### config.mk
export PLATFORM = asap7
export DESIGN_NAME = sym_scorer
export DESIGN_NICKNAME = d
export VERILOG_FILES = /design/src/rtl/sym_scorer.sv
export SDC_FILE = /design/constraint.sdc
export NUM_CORES = 1
export LEC_CHECK = 0
export BUFFER_PORTS_ARGS = -buffer_cell BUFx2_ASAP7_75t_R
export CAP_MARGIN = 20
export CORE_ASPECT_RATIO = 1.25
export CORE_MARGIN = 2
export CORE_UTILIZATION = 53
export CORNER = BC
export CTS_BUF_LIST = BUFx16f_ASAP7_75t_R
export DETAILED_ROUTE_END_ITERATION = 10
export HOLD_SLACK_MARGIN = 3.0
export PLACE_DENSITY = 0.78
export SYNTH_ARGS = -nofsm -noshare
export SYNTH_HDL_FRONTEND = slang
export SYNTH_SLANG_ARGS = --single-unit
### constraint.sdc
# times in ps, capacitances in fF
create_clock -name Clk100M -period 220 [get_ports Clk100M]
set_input_delay 22 -clock Clk100M [delete_from_list [all_inputs] [get_ports Clk100M]]
set_output_delay 22 -clock Clk100M [all_outputs]
set_load 1 [all_outputs]
### src/rtl/sym_scorer.sv
// sym_scorer: reaction-game scoring block.
// A generator emits symbols; when one matches targetSym a response window of
// RESP_WINDOW cycles opens. A button press inside the window scores a hit.
// A window that runs out, or is replaced by a new target, scores a miss.
// A press while no window is open scores a false press.
// Ports:
//   Clk100M, rstN           clock, synchronous active-low reset
//   genSym                  game enable; 0 returns to IDLE
//   generated/generatedSym  new-symbol pulse and its code
//   targetSym               symbol the player must react to
//   button                  raw (debounced, asynchronous) press level
//   hits/misses/falsePress/targetCount  saturating score counters
//   lastSym                 most recent generated symbol (8'hFF after reset)
//   windowOpen              high while a response window is open
//   hitPulse/missPulse      one-cycle strobes, aligned with counter updates
module sym_scorer #(
    parameter int RESP_WINDOW = 100_000_000,
    parameter int CNT_W       = 16
) (
    input  logic             Clk100M,
    input  logic             rstN,
    input  logic             genSym,
    input  logic             generated,
    input  logic [7:0]       generatedSym,
    input  logic [7:0]       targetSym,
    input  logic             button,
    output logic [CNT_W-1:0] hits,
    output logic [CNT_W-1:0] misses,
    output logic [CNT_W-1:0] falsePress,
    output logic [CNT_W-1:0] targetCount,
    output logic [7:0]       lastSym,
    output logic             windowOpen,
    output logic             hitPulse,
    output logic             missPulse
);
    localparam int TMR_W = $clog2(RESP_WINDOW);
    localparam logic [TMR_W-1:0] TMR_LOAD = TMR_W'(RESP_WINDOW - 1);

    typedef enum logic [1:0] {IDLE, WAIT, WINDOW} state_t;

    state_t           state, stateN;
    logic [TMR_W-1:0] timer, timerN;
    logic [CNT_W-1:0] hitsN, missesN, falseN, tcN;
    logic [7:0]       lastSymN;
    logic             hitPulseN, missPulseN;
    logic             btnMeta, btnSync, btnPrev;
    logic             btnEdge, isTarget;

    function automatic logic [CNT_W-1:0] satInc(input logic [CNT_W-1:0] v);
        return (&v) ? v : v + CNT_W'(1);
    endfunction

    assign btnEdge    = btnSync & ~btnPrev;
    assign isTarget   = generated && (generatedSym == targetSym);
    assign windowOpen = (state == WINDOW);

    always_comb begin
        stateN     = state;
        timerN     = timer;
        hitsN      = hits;
        missesN    = misses;
        falseN     = falsePress;
        tcN        = targetCount;
        lastSymN   = lastSym;
        hitPulseN  = 1'b0;
        missPulseN = 1'b0;
        // Dropping genSym abandons everything in flight; counters just hold.
        if (!genSym) begin
            stateN = IDLE;
        end else begin
            if (state != IDLE && generated)
                lastSymN = generatedSym;
            unique case (state)
                IDLE: begin
                    stateN  = WAIT;
                    hitsN   = '0;
                    missesN = '0;
                    falseN  = '0;
                    tcN     = '0;
                end
                WAIT: begin
                    // A press and a target in the same cycle both count.
                    if (btnEdge)
                        falseN = satInc(falsePress);
                    if (isTarget) begin
                        tcN    = satInc(targetCount);
                        timerN = TMR_LOAD;
                        stateN = WINDOW;
                    end
                end
                WINDOW: begin
                    if (timer != '0)
                        timerN = timer - TMR_W'(1);
                    if (btnEdge) begin
                        // A press always wins; a simultaneous target re-arms.
                        hitsN     = satInc(hits);
                        hitPulseN = 1'b1;
                        if (isTarget) begin
                            tcN    = satInc(targetCount);
                            timerN = TMR_LOAD;
                        end else begin
                            stateN = WAIT;
                        end
                    end else if (isTarget) begin
                        // Superseded window counts as a miss, new one starts.
                        missesN    = satInc(misses);
                        missPulseN = 1'b1;
                        tcN        = satInc(targetCount);
                        timerN     = TMR_LOAD;
                    end else if (timer == '0) begin
                        missesN    = satInc(misses);
                        missPulseN = 1'b1;
                        stateN     = WAIT;
                    end
                end
                default: stateN = IDLE;
            endcase
        end
    end

    always_ff @(posedge Clk100M) begin
        if (!rstN) begin
            state       <= IDLE;
            timer       <= '0;
            hits        <= '0;
            misses      <= '0;
            falsePress  <= '0;
            targetCount <= '0;
            lastSym     <= 8'hFF;
            hitPulse    <= 1'b0;
            missPulse   <= 1'b0;
            btnMeta     <= 1'b0;
            btnSync     <= 1'b0;
            btnPrev     <= 1'b0;
        end else begin
            state       <= stateN;
            timer       <= timerN;
            hits        <= hitsN;
            misses      <= missesN;
            falsePress  <= falseN;
            targetCount <= tcN;
            lastSym     <= lastSymN;
            hitPulse    <= hitPulseN;
            missPulse   <= missPulseN;
            btnMeta     <= button;
            btnSync     <= btnMeta;
            btnPrev     <= btnSync;
        end
    end
endmodule

# --- Yosys cells after proc, flatten, opt, wreduce, memory -nomap -nowiden ---
# Cells that the tools add are included.
# Widths: inputs -> output; s select.
totals:
  rom_bits: 0
  latchBits: 0
  out_inout_bits: 75
  memories: 0
  ram_bits: 0
  in_bits: 21
  word_cells: 89
  reg_bits: 106
op_classes:
  shifts: 0
  magnitude_cmp: 0
  addsub: 5
  bitwise_logic: 5
  reduce_logical: 25
  div: 0
  n_eq_ne: 15
  multipliers: 0
  muxes: 27
op_table:
  columns: ["cell", "count"]
  rows:
  - ["$mux 16", 10]
  - ["$pmux 16 s2", 4]
  - ["$mux 27", 3]
  - ["$add 16x1->16 const B", 4]
  - ["$reduce_and 16->1", 4]
  - ["$pmux 27 s2", 1]
  - ["$logic_not 27->1", 1]
  - ["$reduce_bool 27->1", 1]
  - ["$sub 27x1->27 const B", 1]
  - ["$reduce_and 4->1", 5]
  - ["$ne 2x2->1 const B", 7]
  - ["$mux 2", 5]
  - ["$reduce_bool 2->1", 5]
  - ["$ne 3x1->1 const B", 3]
  - ["$eq 8x8->1", 1]
  - ["$pmux 2 s3", 1]
  - ["$reduce_and 3->1", 2]
  - ["$ne 2x1->1 const B", 2]
  - ["$not 1->1", 4]
  - ["$reduce_and 2->1", 2]
  - ["$reduce_or 4->1", 1]
  - ["$mux 1", 3]
  - ["$eq 2x1->1 const B", 1]
  - ["$eq 2x2->1 const B", 1]
  - ["other kinds (4)", 5]

# --- Longest topological paths before layout ---
# Gate-level depths: netlist of the first run.
depth:
  ltp_word: 6
  ltp_mapped: 9
  ltp_nobuf: 7

# --- Worst setup path after synthesis of the first run ---
# Ideal clock, no wire load.
synth_timing:
  kind: "register to register"
  start: "reg hits[0]"
  end: "reg hits[11]"
  synth_period_minus_slack_ps: 249.9
  setup_ps: 15.1
  slack_ps: -29.9
  arrival_time_ps: 234.8
  path_buffers: 1
  required_ps: 204.9
  stages_incl_launch_ff: 8
  path_cell_list: "DFFHQNx1 > OR4x1 > OR5x1 > OR5x1 > NAND2x2 > BUFx6f > OA21x2 > OA21x2"
synth_between:
  elab_chain_len: 4
  elab_cells_between_ends: 7
  classes_between: "add/sub (1); eq/ne (1); mux (3); reduce/logical (2)"
synth_lines:
  columns: ["item", "line_no", "source"]
  rows:
  - ["start: declaration", "27", "output logic [CNT_W-1:0] hits,"]
  - ["start signal: assignment", "138", "hits <= hitsN;"]
  - ["$add 16x1->16", "50", "return (&v) ? v : v + CNT_W'(1);"]
  - ["$mux 16", "50", null]
  - ["$mux 16", "94", "if (btnEdge) begin"]
  - ["$pmux 16 s2", "73", "unique case (state)"]
# Several ways; a longest one is shown, not always the timed one. The select of a mux whose other input is x is not followed.
# A chain may end at the register's enable or synchronous reset.

# --- Worst setup path after layout of the first run ---
layout_timing:
  start: "reg hits[2]"
  end: "reg hits[12]"
# Same word-level chain as after synthesis.

==> flow_summary.json, run 1 <==
{
  "rows": 54,
  "ys_warn_count": 1,
  "status": "finished, violations left",
  "gp_congestion": 0.602,
  "pwr_density_cell_mw_per_mm2": 13700,
  "wirelength_um": 2200,
  "final_layout_size_suffix_gt1_frac": 0.397,
  "finalClockSkew_ps": 4.32,
  "io_pins": 96,
  "ys_types": 39,
  "leakage_nw": 85.9,
  "synth_seq_area_share": 0.325,
  "syn_inst": 797,
  "holdPathStages": 3,
  "dr.pass1.iters": 4,
  "placed_cells": 1049,
  "arrival_ps": 254,
  "holdPathEnd": "btnMeta",
  "reg2reg_from": "hits[2]",
  "antenna_cells": 0,
  "h-tree-depth": 3,
  "syn_to_final_growth_pct": 22.2,
  "cts_sinks": 106,
  "p_total_mw": 1.59,
  "hold_start": "button",
  "cts-buffers-inserted": 9,
  "max-clock-path-buffers": 2,
  "grt_use_total": 0.0846,
  "cts_tree": "built",
  "vias_per_cell": 7.39,
  "final_cells": 1080,
  "tightest_slew_ps": 90.7,
  "synth_seq_cells": 106,
  "worst_slack_ps": -5.50,
  "grt_pass1_vias": 7434,
  "reg2reg_depth": 7,
  "postLayoutCoreUtil": 0.669,
  "pre_cts_ws_ps": -13.4,
  "syn_avg_cell_area_um2": 0.119,
  "insertion_delay_ps": 39,
  "r2r_slack_ps": -6,
  "setup_viol": 16,
  "final_area_um2": 116,
  "dieArea_um2": 304,
  "hold_viol_final": 0,
  "crit_path_max_fanout": 6,
  "synth_top_area_frac": 0.325,
  "min_path_type": "in2reg",
  "coreArea_um2": 174,
  "synth_top_cell_by_area": "DFFHQNx1",
  "worstSetupEndpointType": "register",
  "num_vias": 7983,
  "period_minus_slack_ps": 226,
  "dpl_cell_area_um2": 111,
  "maxSlewViolCount": 0,
  "post-dp-hpwl_um": 1610,
  "io_buffers": 95,
  "drc_errors": 0,
  "fin_nets": 988,
  "hold_slack_ps": 5.16,
  "cp-start-kind": "register",
  "violations": "setup timing",
  "yosys-top-cells-area": "DFFHQNx1 32%, INVx1 5.7%, AND3x1 5.1%",
  "rsz0062_at_grt": "yes",
  "maxSlewHeadroom": 0.716,
  "setup-tns-final_ps": -37.0,
  "wl_per_cell_um": 2.03,
  "synth_area_um2": 95.2,
  "die_y_um": 19.0,
  "drtAntennaViolNets": 0,
  "grt_max_degree": 72,
  "die_x_um": 16.0,
  "post-route-period-util": 1.03,
  "worstPathRequired_ps": 249,
  "fmax_ghz": 4.43,
  "cts_root_buffer": "BUFx16f",
  "path_clk_slew_ps": 13,
  "path_class": "reg2reg",
  "syn_nets": 818,
  "overflow": 0,
  "r2r_end": "hits[12]",
  "start_util": 0.547,
  "drv_cap": 0,
  "ir_drop_v": 0.00550,
  "drt_iter0_drc": 210,
  "grt_first_pass_wirelength_um": 3480
}
## layer usage
layer | track usage | wire length (um)
M2 | 0.177 | 796
M3 | 0.175 | 1100
M4 | 0.0373 | 256
M5 | 0.0216 | 39
M6 | 0 | 0
M7 | 0 | 0
## worst max-delay path: stages, from the launching register on
cell and delay (ps):
DFFHQNx1 39, OR4x1 30, OR5x1 36, OR5x1 43, NAND2x2 16, BUFx4f 17
AO21x1 13, OA211x2 20
## cell families after synthesis
group | Yosys count | synth area share
AND/OR/NAND/NOR | 310 | 0.306
buffers and inverters | 175 | 0.0995
AO/OA/AOI/OAI | 200 | 0.260
XOR/XNOR | 6 | 0.0106
flip-flops | 106 | 0.325
## registers in the layout (all words and copies together) (netlist names)
| name | flops |
|---|---|
| timer | 27 |
| state | 2 |
| misses | 16 |
| falsePress | 16 |
| missPulse | 1 |
| lastSym | 8 |
| btnMeta | 1 |
| btnPrev | 1 |
| hits | 16 |
| targetCount | 16 |
| hitPulse | 1 |
| btnSync | 1 |
## timing repair
item / 4_1_cts / 5_1_grt
cloned: 0 / 2
pin swaps: 2 / 24
gates resized for setup: 8 / 13
hold endpoints to repair: 1 / 0
setup buffers: 2 / 10
setup endpoints to repair: 33 / 45
hold buffers: 1 / 0
## worst max path at each step
stage | end | depth (start not counted) | slack, ps | start
finish | hits[12] | 7 | -6 | hits[2]
global route | targetCount[4] | 7 | -8 | targetCount[10]
floorplan | hits[11] | 7 | -30 | hits[0]
CTS | hits[8] | 7 | -4 | hits[2]
detailed placement | misses[7] | 8 | -13 | generatedSym[7]
global placement | misses[7] | 8 | -10 | generatedSym[4]
## layout by cell type, fill, tap and decap left out, types with 3 or more instances in the layout
cell type  netlist  layout
INVx1          125     125
DFFHQNx1       106     103
BUFx3            7     100
BUFx2           39      97
AND3x1          55      52
OA21x2          42      42
AND2x2          43      41
NAND2x1         48      40
AO32x1          37      36
OR3x1           36      34
OR4x1           35      34
AO21x1          34      34
NOR2x1          25      25
OA211x2         21      21
AND4x1          20      20
OR2x2           17      17
AOI211x1        16      16
OR5x1           13      13
AOI21x1         11      11
BUFx6f           3      11
AND5x1          10      10
NAND2x2          1       9
OAI21x1          9       9
BUFx16f          0       9
OA221x2          7       7
AO22x1           7       6
NOR3x1           5       5
AO211x2          5       5
AOI221x1         4       4
XNOR2x1          3       3
DFFHQNx2         0       3
## cell type report
type / instances / area (um^2)
Clock buffer: 9 / 2.89
Tap cell: 108 / 3.15
Fill cell: 929 / 57.6
Multi-Input combinational cell: 516 / 55.8
Clock inverter: 7 / 0.656
Inverter: 125 / 5.48
Timing Repair Buffer: 209 / 17.5
Sequential cell: 106 / 31.0
## cells in the mapped netlist, drive strengths merged
library cell	n
NAND3	1
AOI21	11
OA221	7
AO22	7
OA31	1
AOI221	4
AO211	5
AOI211	16
AND3	56
OA211	21
AND4	20
AO21	35
AND2	43
OA21	42
NOR2	25
OR3	36
OR4	35
INV	125
DFFHQN	106
XNOR2	4
XOR2	2
AO32	37
OAI21	9
NOR3	5
AO221	2
AOI22	2
AND5	10
NAND2	49
BUF	50
OR5	13
OAI22	1
OR2	17
## power by group
part / internal [mW] / switching (mW)
Sequential: 0.731 / 0.00235
Combinational: 0.0676 / 0.0817
Clock: 0.394 / 0.317
Total: 1.19 / 0.401
No activity file was read; power rests on OpenSTA's default activity.
==> inputs of run 2 (changes only) <==
==> constraint.sdc (replaced) <==
# times in ps, capacitances in fF
create_clock -name Clk100M -period 220 [get_ports Clk100M]
set_input_delay 22 -clock Clk100M [delete_from_list [all_inputs] [get_ports Clk100M]]
set_output_delay 22 -clock Clk100M [all_outputs]
set_load 2 [all_outputs]
==> run 2 against run 1 <==
  * The run still ends with setup timing unresolved
  * Critical path depth did not move
  * Cell count up 1.6%
  * Total power rose by 0.31%
  * Worst setup slack better by 0.77 ps
  * Maximum frequency rose by 0.34%
  * Hold slack better by 0.58 ps
  * Cell area is 1.4% higher
  * Sequential power hardly changed
  * First-iteration DRC count down 4.8%
  * Critical endpoint is now hits[8]
==> flow_summary.json, run 2 (synthesis results as in run 1) <==
{
  "status": "finished, violations left",
  "violations": "setup timing",
  "antenna_cells": 0,
  "dieArea_um2": 304,
  "die_y_um": 19.0,
  "start_util": 0.547,
  "drt_iter0_drc": 200,
  "r2r_end": "hits[8]",
  "power_switching_mw": 0.376,
  "grt_max_degree": 85,
  "largest_reg_flops": 27,
  "insertion_delay_ps": 40,
  "dr_wl_m3_um": 1090,
  "min_path_type": "in2reg",
  "cp_top_family": "simple AND/OR/NAND/NOR gates",
  "wl_per_cell_um": 1.99,
  "m2Wirelength_um": 818,
  "max-clock-path-buffers": 2,
  "mostFrequentLayoutCell": "INVx1",
  "reg2reg_from": "hits[3]",
  "p_total_mw": 1.60,
  "post-dp-hpwl_um": 1610,
  "final_cell_mix": "125 x INVx1, 116 x BUFx3, 103 x DFFHQNx1",
  "top_layer_used": "M5",
  "grt_use_total": 0.0840,
  "grt_first_pass_wirelength_um": 3460,
  "holdPathStages": 3,
  "drtAntennaViolNets": 0,
  "worst_slack_ps": -4.73,
  "power_frac_seq": 0.459,
  "cpMaxStageDelayCell": "OR5x1",
  "path_buf_inv": 1,
  "cts_tree": "built",
  "leakage_nw": 88.5,
  "drv_cap": 0,
  "wl_m4_um": 236,
  "worstPathRequired_ps": 249,
  "final_layout_size_suffix_gt1_frac": 0.403,
  "path_cells": "OR4x1, OR5x1, OR5x1, NAND2x2, BUFx6f, AO21x1, AO32x1",
  "holdPathEnd": "btnMeta",
  "io_pins": 96,
  "cts_root_buffer": "BUFx16f",
  "overflow": 0,
  "h-tree-depth": 3,
  "syn_to_final_growth_pct": 24.0,
  "dr.pass1.iters": 4,
  "post-route-period-util": 1.02,
  "setup_viol": 15,
  "cts-buffers-inserted": 9,
  "finalClockSkew_ps": 3.33,
  "cp_slowest_stage_delay_ps": 42,
  "rsz0062_at_grt": "yes",
  "drc_errors": 0,
  "maxSlewViolCount": 0,
  "vias_per_cell": 7.37,
  "hold_start": "button",
  "fmax_ghz": 4.45,
  "hold_slack_ps": 5.73,
  "gp_congestion": 0.589,
  "fin_nets": 1006,
  "num_vias": 8089,
  "reg2reg_depth": 7,
  "path_class": "reg2reg",
  "pre_cts_ws_ps": -16.1,
  "die_x_um": 16.0,
  "hold_viol_final": 0,
  "worstSetupEndpointType": "register",
  "grt_pass1_vias": 7277,
  "tightest_slew_ps": 136,
  "rows": 54,
  "period_minus_slack_ps": 225,
  "io_buffers": 95,
  "cp_common_cell": "OR5x1",
  "arrival_ps": 253,
  "maxSlewHeadroom": 0.576,
  "pwr_density_cell_mw_per_mm2": 13500,
  "r2r_slack_ps": -5,
  "p_int_mw": 1.22,
  "p_sw_frac": 0.235,
  "cts_sinks": 106,
  "crit_path_max_fanout": 8,
  "coreArea_um2": 174,
  "power_frac_comb": 0.095,
  "ir_drop_v": 0.00514,
  "largest_register": "timer",
  "clockPowerShare": 0.446,
  "wirelength_um": 2180,
  "cp-start-kind": "register",
  "path_clk_slew_ps": 11
}
[run 2: how the worst max path moves through the flow]
stage	from	end	slack, ps	cells after the start
after global routing	hits[3]	hits[8]	-9	7
after CTS	hits[3]	hits[12]	-4	7
after detailed placement	targetCount[10]	targetCount[7]	-16	6
after global placement	generatedSym[1]	timer[13]	-13	8
after floorplan	hits[0]	hits[11]	-30	7
final	hits[3]	hits[8]	-5	7
[run 2: layout make-up]
type / count / area [um^2]
clock buffers: 10 / 3.21
clock inverters: 5 / 0.539
inverters: 125 / 5.48
repair buffers: 226 / 19.2
flip-flops and latches: 106 / 31.0
fillers: 887 / 55.9
well taps: 108 / 3.15
multi-input cells: 517 / 55.6
[run 2: routing by layer]
layer,GRT usage,up-vias
M7,0,-
M6,0,0
M5,0.0187,0
M4,0.0378,49
M3,0.172,482
M2,0.180,4337
M1,-,3221
[run 2: power groups by stage]
stage | Combinational, mW | Clock [mW] | Sequential (mW)
2_1_floorplan | 0.110 | 0 | 0.756
3_3_place_gp | 0.141 | 0 | 0.756
3_5_place_dp | 0.142 | 0 | 0.756
4_1_cts | 0.144 | 0.718 | 0.736
5_1_grt | 0.157 | 0.742 | 0.733
6_report | 0.151 | 0.714 | 0.734
[run 2: tightest hold or removal path: stages]
cell	delay, ps
BUFx2	10
BUFx2	12
AND2x2	12
[run 2: per-stage QoR]
stage	cells	util	instance area [um^2]	setup TNS, ps
3_5_place_dp	1062	0.644	112	-574
3_3_place_gp	1062	0.644	112	-453
5_1_grt	1097	0.679	118	-110
2_1_floorplan	797	-	96.1	-436
6_report	1097	0.679	118	-36.4
4_1_cts	1083	0.670	117	-26.4
[run 2: repair_timing]
| item | CTS | global route |
|---|---|---|
| cloned | 0 | 3 |
| hold buffers | 1 | 0 |
| pin swaps | 4 | 9 |
| setup buffers | 5 | 11 |
| setup endpoints to repair | 32 | 34 |
| hold endpoints to repair | 1 | 0 |
| resized for setup | 5 | 10 |
==> inputs of run 3 (changes only) <==
--- a/config.mk
+++ b/config.mk
@@ -11,9 +11,10 @@
 export CORE_MARGIN = 2
 export CORE_UTILIZATION = 53
 export CORNER = BC
-export CTS_BUF_LIST = BUFx16f_ASAP7_75t_R
+export CTS_BUF_LIST = BUFx4_ASAP7_75t_R BUFx8_ASAP7_75t_R BUFx16f_ASAP7_75t_R
 export DETAILED_ROUTE_END_ITERATION = 10
 export HOLD_SLACK_MARGIN = 3.0
+export MAX_ROUTING_LAYER = M5
 export PLACE_DENSITY = 0.78
 export SYNTH_ARGS = -nofsm -noshare
 export SYNTH_HDL_FRONTEND = slang
==> run 3 against run 2 <==
  * The run still ends with setup timing unresolved
  * Hold slack improved by 4.4 ps
  * Total power shrank 19%
  * Maximum frequency shrank 2.1%
  * Sequential power fell by 1%
  * Global-route usage grew 2.7 points
  * Sequential share of layout area is 0.24 points higher
  * Cell count grew 0.64%
==> flow_summary.json, run 3 (synthesis results as in run 1) <==
{
  "status": "finished, violations left",
  "violations": "setup timing",
  "power_switching_mw": 0.346,
  "m2Wirelength_um": 816,
  "cp_common_cell": "OR5x1",
  "p_sw_frac": 0.268,
  "regArea_um2": 31.0,
  "h-tree-depth": 3,
  "crit_path_max_fanout": 8,
  "path_buf_inv": 1,
  "period_minus_slack_ps": 230,
  "io_pins": 96,
  "maxSlewViolCount": 0,
  "worstSetupEndpointType": "register",
  "die_x_um": 16.0,
  "tightest_slew_ps": 138,
  "reg2reg_depth": 7,
  "cpMaxStageDelayCell": "DFFHQNx1",
  "clockPowerShare": 0.315,
  "grt_first_pass_wirelength_um": 3500,
  "post-dp-hpwl_um": 1610,
  "cts_root_buffer": "BUFx4",
  "leakage_nw": 86.6,
  "reg2reg_from": "hits[3]",
  "gp_congestion": 0.651,
  "cp_slowest_stage_delay_ps": 44,
  "pwr_density_cell_mw_per_mm2": 11000,
  "antenna_cells": 0,
  "cts_tree": "built",
  "mostFrequentLayoutCell": "INVx1",
  "drv_cap": 0,
  "fin_nets": 1012,
  "largest_reg_flops": 27,
  "min_path_type": "in2reg",
  "coreArea_um2": 174,
  "worstPathRequired_ps": 263,
  "fill_cells": 926,
  "dr_wl_m3_um": 1100,
  "holdPathStages": 3,
  "drt_iter0_drc": 231,
  "dr.pass1.iters": 6,
  "grt_use_total": 0.111,
  "fmax_ghz": 4.35,
  "final_area_um2": 117,
  "post-route-period-util": 1.04,
  "grt_pass1_vias": 7465,
  "dieArea_um2": 304,
  "setup_viol": 19,
  "multiInputGateArea_um2": 55.9,
  "io_buffers": 95,
  "grt_max_degree": 85,
  "r2r_end": "hits[12]",
  "finalClockSkew_ps": 3.86,
  "power_frac_seq": 0.563,
  "hold_slack_ps": 10.2,
  "final_cell_mix": "123 x INVx1, 113 x BUFx3, 106 x BUFx2",
  "cp_top_family": "simple AND/OR/NAND/NOR gates",
  "syn_to_final_growth_pct": 22.9,
  "drc_errors": 0,
  "final_layout_size_suffix_gt1_frac": 0.417,
  "cp-start-kind": "register",
  "worst_slack_ps": -9.65,
  "dpl_cell_area_um2": 112,
  "maxSlewHeadroom": 0.567,
  "die_y_um": 19.0,
  "num_vias": 7989,
  "wirelength_um": 2200,
  "start_util": 0.547,
  "p_int_mw": 0.943,
  "hold_viol_final": 0,
  "wl_m4_um": 231,
  "holdPathEnd": "state[1]",
  "r2r_slack_ps": -10,
  "largest_register": "timer",
  "power_frac_comb": 0.122,
  "overflow": 0,
  "path_cells": "OR4x1, OR5x1, OR5x1, NAND2x2, BUFx6f, AO21x1, OA211x2",
  "insertion_delay_ps": 51,
  "ir_drop_v": 0.00367,
  "path_clk_slew_ps": 24,
  "drtAntennaViolNets": 0,
  "path_class": "reg2reg",
  "cts_sinks": 106,
  "rsz0062_at_grt": "yes",
  "arrival_ps": 273,
  "wl_per_cell_um": 1.99,
  "max-clock-path-buffers": 2,
  "p_total_mw": 1.29,
  "rows": 54,
  "vias_per_cell": 7.24,
  "hold_start": "rstN",
  "cts-buffers-inserted": 9
}
-- run 3: cell types whose count changed in the layout (fill, tap and decap cells not counted), sizes merged --
cell | previous run | this run
BUF | 236 | 244
AND3 | 57 | 56
-- run 3: final cells by class --
| class | count | area share |
|---|---|---|
| clock buffer | 11 | 0.0102 |
| multi-input combinational | 516 | 0.478 |
| inverter | 125 | 0.0471 |
| sequential | 106 | 0.265 |
| timing repair buffer | 233 | 0.168 |
| tap | 108 | 0.0269 |
| clock inverter | 5 | 0.00573 |
-- run 3: worst min-delay path, cell delays in order --
cell    delay, ps
BUFx2          15
AND2x2         22
OA21x2         15
-- run 3: what timing repair did --
action	4_1_cts	5_1_grt
pin swaps	7	30
resized for setup	10	14
endpoints found under the hold margin	8	0
hold buffers	10	0
cloned	1	1
endpoints found under the setup margin	32	40
setup buffers	4	10
-- run 3: power groups by stage --
| stage | logic, mW | clock network (mW) | registers [mW] |
|---|---|---|---|
| 4_1_cts | 0.150 | 0.410 | 0.726 |
| 5_1_grt | 0.164 | 0.430 | 0.726 |
| 3_5_place_dp | 0.142 | 0 | 0.756 |
| 6_report | 0.157 | 0.406 | 0.726 |
| 3_3_place_gp | 0.141 | 0 | 0.756 |
| 2_1_floorplan | 0.110 | 0 | 0.756 |
-- run 3: worst max path at each step --
stage | to | from | cells after the start | slack [ps]
after global placement | timer[13] | generatedSym[1] | 8 | -13
after floorplan | hits[11] | hits[0] | 7 | -30
after CTS | hits[12] | hits[3] | 7 | -10
final | hits[12] | hits[3] | 7 | -10
after global routing | hits[8] | hits[3] | 7 | -14
after detailed placement | targetCount[10] | targetCount[10] | 6 | -17
-- run 3: per-stage QoR --
stage          worst slack, ps  instances  TNS (ps)   util
2_1_floorplan            -29.8        797      -436      -
3_5_place_dp             -17.1       1062      -587  0.644
5_1_grt                  -14.1       1104      -207  0.673
4_1_cts                  -9.73       1093      -107  0.664
3_3_place_gp             -13.2       1062      -455  0.644
6_report                 -9.65       1104     -90.5  0.673
-- run 3: per-layer routing --
layer	part of all wire	track usage
M2	0.37	0.182
M4	0.11	0.0333
M6	0	-
M7	0	-
M5	0.025	0.0226
M3	0.50	0.176
